==> src/rtl/ldl_fifo_rd_stream.sv <==
// -----------------------------------------------------------------------------
// ldl_fifo_rd_stream
//
// Read-side drain engine for the library FIFOs. Pops words from a FIFO read
// port (fifo_empty / fifo_re / fifo_dout) into a 3-entry in-order buffer and
// presents the head of that buffer as a registered valid/ready stream.
//
// Parameters
//   DW     data width
//   AHEAD  1: show-ahead FIFO, fifo_dout valid while ~fifo_empty
//          0: registered FIFO, fifo_dout valid the cycle after fifo_re
//
// Ports
//   clk         clock, all logic on posedge
//   rst_n       asynchronous active-low reset
//   flush       synchronous buffer flush (only with LDL_FIFO_RD_STREAM_FLUSH_EN)
//   fifo_empty  FIFO empty flag
//   fifo_re     FIFO pop, never depends on m_ready
//   fifo_dout   FIFO read data
//   m_valid     stream valid (registered: occ != 0)
//   m_ready     stream consumer ready
//   m_data      stream data (head buffer entry)
//   occ         words currently held in the buffer, 0..3
//
// Optional feature: define LDL_FIFO_RD_STREAM_FLUSH_EN to add the flush port.
// -----------------------------------------------------------------------------
module ldl_fifo_rd_stream #(
    parameter int DW    = 8,
    parameter bit AHEAD = 1'b1
) (
    input  logic          clk,
    input  logic          rst_n,
`ifdef LDL_FIFO_RD_STREAM_FLUSH_EN
    input  logic          flush,
`endif
    input  logic          fifo_empty,
    output logic          fifo_re,
    input  logic [DW-1:0] fifo_dout,
    output logic          m_valid,
    input  logic          m_ready,
    output logic [DW-1:0] m_data,
    output logic [1:0]    occ
);

    logic [DW-1:0] buf_mem [3];
    logic [1:0]    wr_ptr;
    logic [1:0]    rd_ptr;
    logic [1:0]    occ_q;
    logic          inflight;
    logic          flush_act;
    logic          capture;
    logic          pop;
    logic [2:0]    level;
    logic [1:0]    occ_next;

`ifdef LDL_FIFO_RD_STREAM_FLUSH_EN
    assign flush_act = flush;
`else
    assign flush_act = 1'b0;
`endif

    // Modulo-3 pointer advance.
    function automatic logic [1:0] ptr_inc(input logic [1:0] p);
        return (p == 2'd2) ? 2'd0 : p + 2'd1;
    endfunction

    // Words already owned by this block: buffered plus the one still in
    // the FIFO output register (registered-output FIFOs only).
    assign level = {1'b0, occ_q} + {2'b00, inflight};

    // Pop decision uses only local state, so m_ready never reaches fifo_re.
    // Gating with rst_n keeps the FIFO untouched while reset is held.
    assign fifo_re = rst_n & ~fifo_empty & ~flush_act & (level < 3'd3);

    // Show-ahead data is taken in the pop cycle; registered data one later.
    assign capture = (AHEAD ? fifo_re : inflight) & ~flush_act;
    assign pop     = m_valid & m_ready;

    // Capture only happens with room left, pop only with occ != 0: no wrap.
    assign occ_next = occ_q + {1'b0, capture} - {1'b0, pop};

    // ---- buffer / pointer register stage ----
    always_ff @(posedge clk or negedge rst_n) begin
        if (!rst_n) begin
            wr_ptr   <= 2'd0;
            rd_ptr   <= 2'd0;
            occ_q    <= 2'd0;
            inflight <= 1'b0;
            for (int i = 0; i < 3; i++) begin
                buf_mem[i] <= '0;
            end
        end else if (flush_act) begin
            // The word owed by an inflight pop is dropped along with the buffer.
            wr_ptr   <= 2'd0;
            rd_ptr   <= 2'd0;
            occ_q    <= 2'd0;
            inflight <= 1'b0;
        end else begin
            for (int i = 0; i < 3; i++) begin
                if (capture && (wr_ptr == 2'(i))) begin
                    buf_mem[i] <= fifo_dout;
                end
            end
            if (capture) begin
                wr_ptr <= ptr_inc(wr_ptr);
            end
            if (pop) begin
                rd_ptr <= ptr_inc(rd_ptr);
            end
            occ_q    <= occ_next;
            inflight <= AHEAD ? 1'b0 : fifo_re;
        end
    end

    // Head entry select; pointer never reaches 3.
    always_comb begin
        m_data = buf_mem[2];
        case (rd_ptr)
            2'd0:    m_data = buf_mem[0];
            2'd1:    m_data = buf_mem[1];
            default: m_data = buf_mem[2];
        endcase
    end

    assign m_valid = (occ_q != 2'd0);
    assign occ     = occ_q;

endmodule

==> config.mk <==
export PLATFORM = asap7
export DESIGN_NAME = ldl_fifo_rd_stream
export DESIGN_NICKNAME = d
export VERILOG_FILES = /design/src/rtl/ldl_fifo_rd_stream.sv
export SDC_FILE = /design/constraint.sdc
export NUM_CORES = 1
export LEC_CHECK = 0
export BUFFER_PORTS_ARGS = -buffer_cell BUFx2_ASAP7_75t_R
export CAP_MARGIN = 20
export CORE_MARGIN = 2.5
export CORE_UTILIZATION = 60
export CORNER = TC
export DETAILED_ROUTE_END_ITERATION = 12
export HOLD_SLACK_MARGIN = 12.0
export PLACE_DENSITY = 0.87
export SYNTH_ARGS = -nofsm -noshare
export SYNTH_HDL_FRONTEND = slang
export SYNTH_SLANG_ARGS = --single-unit
==> constraint.sdc <==
# times in ps, capacitances in fF
create_clock -name clk -period 670 [get_ports clk]
set_input_delay 67 -clock clk [delete_from_list [all_inputs] [get_ports clk]]
set_output_delay 67 -clock clk [all_outputs]
set_load 10 [all_outputs]
==> impl_metrics.ini, run 1 <==
[outcome]
outcome = completed

[timing]
final.period_utilization_pct = 54.8
worstMarginPinSlew_ps = 170
max_slew_violations = 0
fin_worst_hold_slack_ps = 34.8
max-slew-margin-rel_pct = 47.0
fin_worst_skew_ps = 4.07
finalHoldViolations = 0
final.min_clock_period_ps = 367
fin_setup_tns_ps = 0
total_of_endpoints_with_negative_setup_slack_in_the_final_report = 0
worst_setup_slack_after_layout_ps = 303
unrepaired_setup_endpoints_after_global_routing = no
fmax_mhz = 2720

[setup_path]
critPathRequiredTime_ps = 603
slowest_stage = DFFASRHQNx1
timing_worst_setup_path_type = register to output port
arrival_ps = 300
crit_chain = NAND2x1, OA211x2, AO21x1, BUFx2
rr_startpoint = occ[1]
crit_path_max_fanout = 18
timing.critical_path.depth = 4
cp-start-kind = register
timing.critical_path.buf_inv = 1
maximum_cell_stage_delay_along_the_critical_path_ps = 126
cpLargestDelayFamily = flip-flops
worst_r2r_path_depth = 4
regToRegEndpoint = buf_mem[20]
critical_path.endpoint_type = output port
worst-r2r-setup-slack_ps = 373

[global_routing]
globalRoute.busiestLayer = M3
m3_usage_pct = 8.74
grt.overflow.total = 0
groute.layer.m4.usage_pct = 2.34
gr-usage-all-layers_pct = 4.34
grt_start_max_net_pins = 35
globalRoutem2Util_pct = 8.53
first_global_vias = 1469
grt_pass1_wl_um = 697

[synthesis]
yosysTopAreaCellShare_pct = 49.1
seq_area_frac_synth_pct = 49.1
synth_adder_area_share_pct = 0
netlist-cell-type-count = 18
synth-simple-area-share_pct = 17.1
ys_ff_latch = 30
synthesized_area_fraction_occupied_by_ao_oa_aoi_and_oai_cells_pct = 21.6
post_synth_inst_count = 158
syn-cell-area_um2 = 23.1
syn_avg_cell_area_um2 = 0.146
synth_warnings = 1
synth_xor_area_share_pct = 0.693
library_cell_occupying_the_most_area_in_the_post_synthesis_netlist = DFFASRHQNx1
dominant_combinational_cell_family_by_area_after_synthesis = compound AO/OA/AOI/OAI gates
top_area_cells_in_the_synthesized_netlist = DFFASRHQNx1, NAND2x1, OA21x2

[clock_network]
clk_root_buffer_cell = BUFx2
tritoncts = built
cts-buffers-inserted = 5
post_cts_resized = 0
hold_buffers = 0
clk_latency_ps = 50
cts.sinks = 30
cts_buffer_depth = 2
cts.htree.levels = 2
clk_pin_slew_ps = 29
post-cts-setup-buffers = 0

[detailed_routing]
detail_route.wirelength_um = 424
detail_route.first_pass.iterations = 2
drc_violation_count_after_routing = 0
route.detailed.vias_per_inst = 6.12
routed-via-count = 1542
initialDrtViolationCount = 23
antenna_left = 0
detail_route.wl_per_cell_um = 1.68

[pwr]
p_seq_share_pct = 36.1
power.leakage_nw = 16.3
switchingPower_uw = 141
power-per-cell-area_nw_per_um2 = 12200
power_frac_comb_pct = 51.6
cellInternalPower_uw = 185
ir_drop_mv = 3.68
clock_power_share_pct = 12.3
total_power_uw = 326
switching_share_pct = 43.3

[cells_and_area]
num_antenna_cells = 0
drive_gt1_share_pct = 33.7
layout.area.seq_um2 = 11.4
area_of_combinational_cells_with_multiple_inputs_um2 = 9.11
layout_area_overhead_pct = 15.6
fill_cells = 197
nNetsFinal = 219

[placement]
detailedPlacementHpwl_um = 314
io_buffer_count = 23
dp_worst_setup_slack_ps = 305
globalplace.congestion = 0.482

[die]
die_w_um = 11.2
placement_rows = 22
coreArea_um2 = 36.6
io_pins = 24
die_y_um = 11.2
die_area_um2 = 126
initial_core_util_pct = 63.3

[min_path]
hold_path_class = input port to asynchronous set/reset pin

[flow_run]
drv_cap = 0
-- stage by stage --
stage	std cells	utilization (%)	instance area [um2]
finish	252	73.1	26.7
global route	252	73.1	26.7
CTS	252	73.1	26.7
detailed placement	244	70.7	25.9
global placement	244	70.7	25.9
floorplan	187	-	24.4
-- synth_stat cells --
| master | instances |
|---|---|
| OR3x1 | 1 |
| NAND2x1 | 32 |
| XNOR2x2 | 1 |
| OR5x1 | 3 |
| OA211x2 | 9 |
| BUFx12f | 3 |
| DFFASRHQNx1 | 30 |
| NAND2x2 | 2 |
| TIEHIx1 | 1 |
| AO21x1 | 12 |
| BUFx2 | 4 |
| OAI21x1 | 2 |
| AND3x1 | 1 |
| AND4x1 | 2 |
| INVx1 | 25 |
| BUFx6f | 3 |
| NOR2x2 | 1 |
| OA21x2 | 26 |
-- cells by family after synthesis --
logic type | after synthesis
AO/OA/AOI/OAI | 49
XOR/XNOR | 1
buffers and inverters | 35
flip-flops | 30
other | 1
AND/OR/NAND/NOR | 42
-- routing by layer --
metal / part of all wire, % / wire [um]
M7: 0 / 0
M3: 51 / 218
M2: 33 / 140
M6: 0 / 0
M5: 4.2 / 18
M4: 11 / 48
-- cell type report --
class | instances | area share, %
multi-input cells | 92 | 34.1
tie cells | 30 | 4.91
well taps | 44 | 4.80
clock buffers | 8 | 3.33
repair buffers | 23 | 6.27
flip-flops and latches | 30 | 42.5
inverters | 25 | 4.09
-- how the worst max path moves through the flow --
stage	slack (ps)	end	start
2_1_floorplan	393	m_data[7]	rd_ptr[0]
3_3_place_gp	313	buf_mem[21]	rst_n
3_5_place_dp	305	buf_mem[17]	rst_n
4_1_cts	303	m_data[1]	rd_ptr[0]
5_1_grt	290	m_data[4]	rd_ptr[0]
6_report	303	m_data[1]	rd_ptr[0]
-- state kept, by name, summed over array words and instances, names as in the netlist --
register / count
occ: 2
wr_ptr: 2
rd_ptr: 2
buf_mem: 24
-- layout by cell type (no fill, tap or decap) --
master       count
OA211x2          9
OAI21x1          2
AND4x1           2
INVx1           25
NOR2x2           1
XNOR2x2          1
NAND2x1         32
BUFx8            3
DFFASRHQNx1     30
OR5x1            3
AO21x1          12
AND3x1           1
OA21x2          26
BUFx2           28
NAND2x2          2
OR3x1            1
TIEHIx1         30
-- power groups by stage --
stage / Combinational [mW] / Clock, mW / Sequential [mW]
6_report: 0.168 / 0.0402 / 0.117
5_1_grt: 0.175 / 0.0419 / 0.120
4_1_cts: 0.170 / 0.0401 / 0.117
3_5_place_dp: 0.169 / 0 / 0.119
3_3_place_gp: 0.166 / 0 / 0.118
2_1_floorplan: 0.156 / 0 / 0.109
Note: power is estimated with default switching activity, not from simulation.
==> run 2, diff against run 1 <==
--- a/config.mk
+++ b/config.mk
@@ -5,14 +5,15 @@
 export SDC_FILE = /design/constraint.sdc
 export NUM_CORES = 1
 export LEC_CHECK = 0
+export ABC_AREA = 1
 export BUFFER_PORTS_ARGS = -buffer_cell BUFx2_ASAP7_75t_R
 export CAP_MARGIN = 20
 export CORE_MARGIN = 2.5
-export CORE_UTILIZATION = 60
+export CORE_UTILIZATION = 59
 export CORNER = TC
 export DETAILED_ROUTE_END_ITERATION = 12
 export HOLD_SLACK_MARGIN = 12.0
-export PLACE_DENSITY = 0.87
+export PLACE_DENSITY = 0.84
 export SYNTH_ARGS = -nofsm -noshare
 export SYNTH_HDL_FRONTEND = slang
 export SYNTH_SLANG_ARGS = --single-unit
==> constraint.sdc (replaced) <==
# times in ps, capacitances in fF
create_clock -name clk -period 380 [get_ports clk]
set_input_delay 38 -clock clk [delete_from_list [all_inputs] [get_ports clk]]
set_output_delay 38 -clock clk [all_outputs]
set_load 10 [all_outputs]
==> impl_metrics.ini, run 2 <==
[outcome]
outcome = completed

[synthesis]
leading_post_synthesis_cells_by_instance_count = DFFASRHQNx1, INVx1, OAI21x1
netlist-cell-type-count = 20
syn-cell-area_um2 = 30.4
ys_ff_latch = 30
syn_avg_cell_area_um2 = 0.146
ys_dominant_reg_cell = DFFASRHQNx1
synth_most_common_cell = DFFASRHQNx1
dominant_combinational_cell_family_by_area_after_synthesis = simple AND/OR/NAND/NOR gates
synthesized_area_fraction_occupied_by_ao_oa_aoi_and_oai_cells_pct = 10.8
synth_adder_area_share_pct = 0
synth_xor_area_share_pct = 0.528
yosysTopAreaCellShare_pct = 37.5
library_cell_occupying_the_most_area_in_the_post_synthesis_netlist = DFFASRHQNx1
asyncSetResetFlopFracSynth_pct = 100
synth_warnings = 1
seq_area_frac_synth_pct = 37.5
post_synth_inst_count = 208
top_area_cells_in_the_synthesized_netlist = DFFASRHQNx1, NAND3x1, OAI21x1
synth-simple-area-share_pct = 40.1

[timing]
max_slew_violations = 0
worstMarginPinSlew_ps = 133
finalHoldViolations = 0
final.period_utilization_pct = 87.6
final.min_clock_period_ps = 333
max-slew-margin-rel_pct = 58.3
fmax_mhz = 3000
fin_worst_hold_slack_ps = 14.2
total_of_endpoints_with_negative_setup_slack_in_the_final_report = 0
unrepaired_setup_endpoints_after_global_routing = no
fin_setup_tns_ps = 0
fin_worst_skew_ps = 3.44

[detailed_routing]
m3_length_um = 265
detail_route.first_pass.iterations = 4
wl_m2_um = 177
detail_route.wl_per_cell_um = 1.64
initialDrtViolationCount = 54
wl_m4_um = 52
detail_route.wirelength_um = 516
antenna_left = 0
route.detailed.vias_per_inst = 5.87
drc_violation_count_after_routing = 0
routed-via-count = 1842

[die]
die_w_um = 12.2
coreArea_um2 = 48.1
initial_core_util_pct = 63.1
die_y_um = 12.2
placement_rows = 25
io_pins = 24
die_area_um2 = 148

[cells_and_area]
layout.area.seq_um2 = 11.4
fill_cells = 242
area_of_combinational_cells_with_multiple_inputs_um2 = 15.6
largest_reg_flops = 24
nNetsFinal = 275
layout_area_overhead_pct = 13.6
drive_gt1_share_pct = 28.8
largest_register = buf_mem
final_cell_count_no_fill = 314
most_common_cell_after_layout_fill_and_taps_aside = BUFx2
num_antenna_cells = 0
most_frequent_cells_in_the_layout = BUFx2, DFFASRHQNx1, TIEHIx1, INVx1, OAI21x1

[placement]
globalplace.congestion = 0.534
detailedPlacementHpwl_um = 378
placedCellCount = 302
io_buffer_count = 23

[global_routing]
grt.overflow.total = 0
globalRoute.busiestLayer = M2
first_global_vias = 1803
grt_pass1_wl_um = 855
globalRoutem2Util_pct = 9.12
gr-usage-all-layers_pct = 4.44
grt_start_max_net_pins = 29
m3_usage_pct = 8.97
groute.layer.m4.usage_pct = 1.62

[pwr]
ir_drop_mv = 3.58
power.leakage_nw = 20.9
power-per-cell-area_nw_per_um2 = 19700

[setup_path]
crit_path_start = rd_ptr[0]
critPathRequiredTime_ps = 342
regToRegEndpoint = buf_mem[11]
arrival_ps = 295
worst-r2r-setup-slack_ps = 106
worst_r2r_path_depth = 5
crit_path_max_fanout = 11
critical_path.endpoint_type = output port
rr_startpoint = occ[0]
timing_worst_setup_path_type = register to output port
cp-start-kind = register

[clock_network]
cts.htree.levels = 2
clk_root_buffer_cell = BUFx2
cts.sinks = 30
post-cts-setup-buffers = 0
post_cts_resized = 0
cts-buffers-inserted = 5
clk_latency_ps = 50
tritoncts = built
clk_pin_slew_ps = 30
cts_buffer_depth = 2

[min_path]
hold_start = fifo_dout[4]
holdPathStages = 3
hold_path_class = input port to register
hold-path-endpoint = buf_mem[4]

[flow_run]
drv_cap = 0
[run 2: cell types whose count changed after synthesis, sizes merged, moves of 2 or more]
cell	delta
OA21	-26
AND3	+15
OA211	-9
INV	+10
OR3	+7
OAI21	+26
AO21	-12
OR5	-3
NOR2	+11
NAND3	+25
AND4	-2
AND2	+6
[run 2: timing repair]
action | CTS | global route
hold endpoints to repair | 3 | 3
hold buffers | 3 | 1
endpoints found under the setup margin | 0 | 0
[run 2: worst max path at each step]
stage / endpoint / slack (ps)
after global routing: m_data[7] / 31
after detailed placement: m_data[6] / 105
after global placement: m_data[6] / 106
after floorplan: rd_ptr[1] / 145
after CTS: m_data[1] / 43
final: m_data[1] / 47
[run 2: layout make-up]
class,instances,area share (%)
clock buffer,8,2.37
inverter,35,4.78
timing repair buffer,30,6.64
sequential,30,33.0
tap,50,4.23
multi-input combinational,131,45.2
tie,30,3.80
[run 2: metrics by stage]
stage / total power [mW] / setup WS [ps] / utilization, % / cell area (um2)
floorplan: 0.574 / 145 / - / 31.6
global placement: 0.613 / 106 / 69.4 / 33.4
detailed placement: 0.617 / 105 / 69.4 / 33.4
CTS: 0.683 / 43.1 / 71.5 / 34.4
global route: 0.703 / 31.5 / 71.7 / 34.5
finish: 0.678 / 47.0 / 71.7 / 34.5
[run 2: where the power goes]
group,switching (mW),internal [mW]
sequential,0.0311,0.154
combinational,0.293,0.132
clock,0.0318,0.0356
total,0.356,0.322
[run 2: logic make-up (layout without fill, tap and decap cells)]
family / Yosys count / count (layout)
buffers and inverters: 46 / 73
flip-flops: 30 / 30
other: 1 / 30
AO/OA/AOI/OAI: 28 / 28
AND/OR/NAND/NOR: 102 / 102
XOR/XNOR: 1 / 1
[run 2: worst max-delay path, cell delays in order, from the launching register on]
cell and delay [ps]:
DFFASRHQNx1 97, INVx1 56, AND3x1 36, OR3x1 16, BUFx2 36
[run 2: per-layer routing]
layer,vias up,part of all wire [%]
M7,-,0
M6,0,0
M5,0,3.9
M4,22,10
M3,95,51
M2,992,34
M1,733,-
==> run 3, diff against run 2 <==
--- a/config.mk
+++ b/config.mk
@@ -6,7 +6,7 @@
 export NUM_CORES = 1
 export LEC_CHECK = 0
 export ABC_AREA = 1
-export BUFFER_PORTS_ARGS = -buffer_cell BUFx2_ASAP7_75t_R
+export BUFFER_PORTS_ARGS = -buffer_cell BUFx4_ASAP7_75t_R
 export CAP_MARGIN = 20
 export CORE_MARGIN = 2.5
 export CORE_UTILIZATION = 59
@@ -14,6 +14,7 @@
 export DETAILED_ROUTE_END_ITERATION = 12
 export HOLD_SLACK_MARGIN = 12.0
 export PLACE_DENSITY = 0.84
+export SETUP_SLACK_MARGIN = 15.0
 export SYNTH_ARGS = -nofsm -noshare
 export SYNTH_HDL_FRONTEND = slang
 export SYNTH_SLANG_ARGS = --single-unit
==> impl_metrics.ini, run 3 (same netlist as run 2, synthesis figures left out) <==
[timing]
finalHoldViolations = 0
max-slew-margin-rel_pct = 57.8
fmax_mhz = 3020
total_of_endpoints_with_negative_setup_slack_in_the_final_report = 0
final.period_utilization_pct = 87.2
unrepaired_setup_endpoints_after_global_routing = no
worst_setup_slack_after_layout_ps = 48.8
max_slew_violations = 0
fin_worst_skew_ps = 4.36
fin_setup_tns_ps = 0
final.min_clock_period_ps = 331
worstMarginPinSlew_ps = 135

[detailed_routing]
m3_length_um = 265
drc_violation_count_after_routing = 0
initialDrtViolationCount = 11
antenna_left = 0
detail_route.wl_per_cell_um = 1.65
route.detailed.vias_per_inst = 6.06
routed-via-count = 1896
wl_m2_um = 179
detail_route.first_pass.iterations = 3
detail_route.wirelength_um = 518
route.top_layer_used = M5
wl_m4_um = 52

[setup_path]
rr_startpoint = occ[0]
timing_worst_setup_path_type = register to output port
cp-start-kind = register
maximum_cell_stage_delay_along_the_critical_path_ps = 108
arrival_ps = 293
timing.critical_path.buf_inv = 2
crit_chain = BUFx6f, AND3x1, OR3x1, BUFx4
cpLargestDelayFamily = flip-flops
critPathRequiredTime_ps = 342
critical_path.endpoint_type = output port
worst_r2r_path_depth = 5
crit_path_max_fanout = 15
worst-r2r-setup-slack_ps = 115
slowest_stage = DFFASRHQNx1
regToRegEndpoint = buf_mem[13]

[cells_and_area]
nNetsFinal = 274
most_frequent_cells_in_the_layout = DFFASRHQNx1, TIEHIx1, INVx1, OAI21x1, NAND3x1
fin_area_um2 = 35.2
layout_area_overhead_pct = 15.8
largest_reg_flops = 24
drive_gt1_share_pct = 28.5
num_antenna_cells = 0
largest_register = buf_mem

[outcome]
outcome = completed

[min_path]
hold-path-endpoint = buf_mem[5]
hold_start = fifo_dout[5]
holdPathStages = 3
hold_path_class = input port to register

[pwr]
total_power_uw = 702
power-per-cell-area_nw_per_um2 = 20000
ir_drop_mv = 3.55
power.leakage_nw = 22.2

[placement]
globalplace.congestion = 0.516
detailedPlacementHpwl_um = 375
dp_worst_setup_slack_ps = 107
detailed_place.area_um2 = 34.1
io_buffer_count = 23

[clock_network]
cts_buffer_depth = 2
post_cts_resized = 0
cts.sinks = 30
clk_latency_ps = 51
clk_pin_slew_ps = 29
cts-buffers-inserted = 5
tritoncts = built
cts.htree.levels = 2
clk_root_buffer_cell = BUFx2

[die]
coreArea_um2 = 48.1
die_y_um = 12.2
io_pins = 24
die_area_um2 = 148
initial_core_util_pct = 63.1
placement_rows = 25
die_w_um = 12.2

[global_routing]
gr-usage-all-layers_pct = 4.54
grt_pass1_wl_um = 884
grt_start_max_net_pins = 25
first_global_vias = 1796
grt.overflow.total = 0

[flow_run]
drv_cap = 0
-- run 3: cell types whose count changed in the layout (fill, tap and decap cells not counted) --
cell    change
BUFx2      -24
BUFx3       -1
BUFx4      +23
BUFx6f      +1
-- run 3: worst max path at each step --
stage	cells after the start	from	end	slack, ps
2_1_floorplan	4	occ[0]	rd_ptr[1]	145
3_3_place_gp	6	rst_n	buf_mem[13]	110
3_5_place_dp	6	rst_n	buf_mem[9]	107
4_1_cts	4	rd_ptr[1]	m_data[7]	50
5_1_grt	4	rd_ptr[1]	m_data[7]	41
6_report	4	rd_ptr[1]	m_data[1]	49
-- run 3: where the power goes --
part,total [mW],leakage [nW],switching [mW],internal (mW)
combinational,0.446,16.2,0.292,0.154
sequential,0.188,5.02,0.0339,0.154
clock,0.0676,0.955,0.0321,0.0356
-- run 3: per-stage QoR --
step	instances	hold WS (ps)	util [%]
global placement	302	56.3	70.9
detailed placement	302	56.0	70.9
CTS	313	15.7	73.1
floorplan	237	16.8	-
finish	313	17.0	73.1
global route	313	13.9	73.1
-- run 3: cell type report --
class	count	area [um2]
clock buffers	8	0.816
tie cells	30	1.31
repair buffers	29	2.95
well taps	50	1.46
fillers	267	13.0
flip-flops and latches	30	11.4
multi-input cells	131	15.6
inverters	35	1.65
-- run 3: timing repair --
action                                 CTS  global route
setup buffers                            0             0
hold buffers                             3             0
setup endpoints to repair                0             0
endpoints found under the hold margin   30             0
-- run 3: worst register-to-register path: cells and delay by family, from the launching register on --
kind                   cells  stage delay (ps)
buffers and inverters      1               48
DFF                        1               86
and+or+nand+nor            4              115
-- run 3: routing by layer --
metal,vias to the layer above,global-route usage [%]
M1,731,-
M2,1050,8.85
M3,93,9.24
M4,22,2.31
M5,0,1.71
M6,0,0
M7,-,0
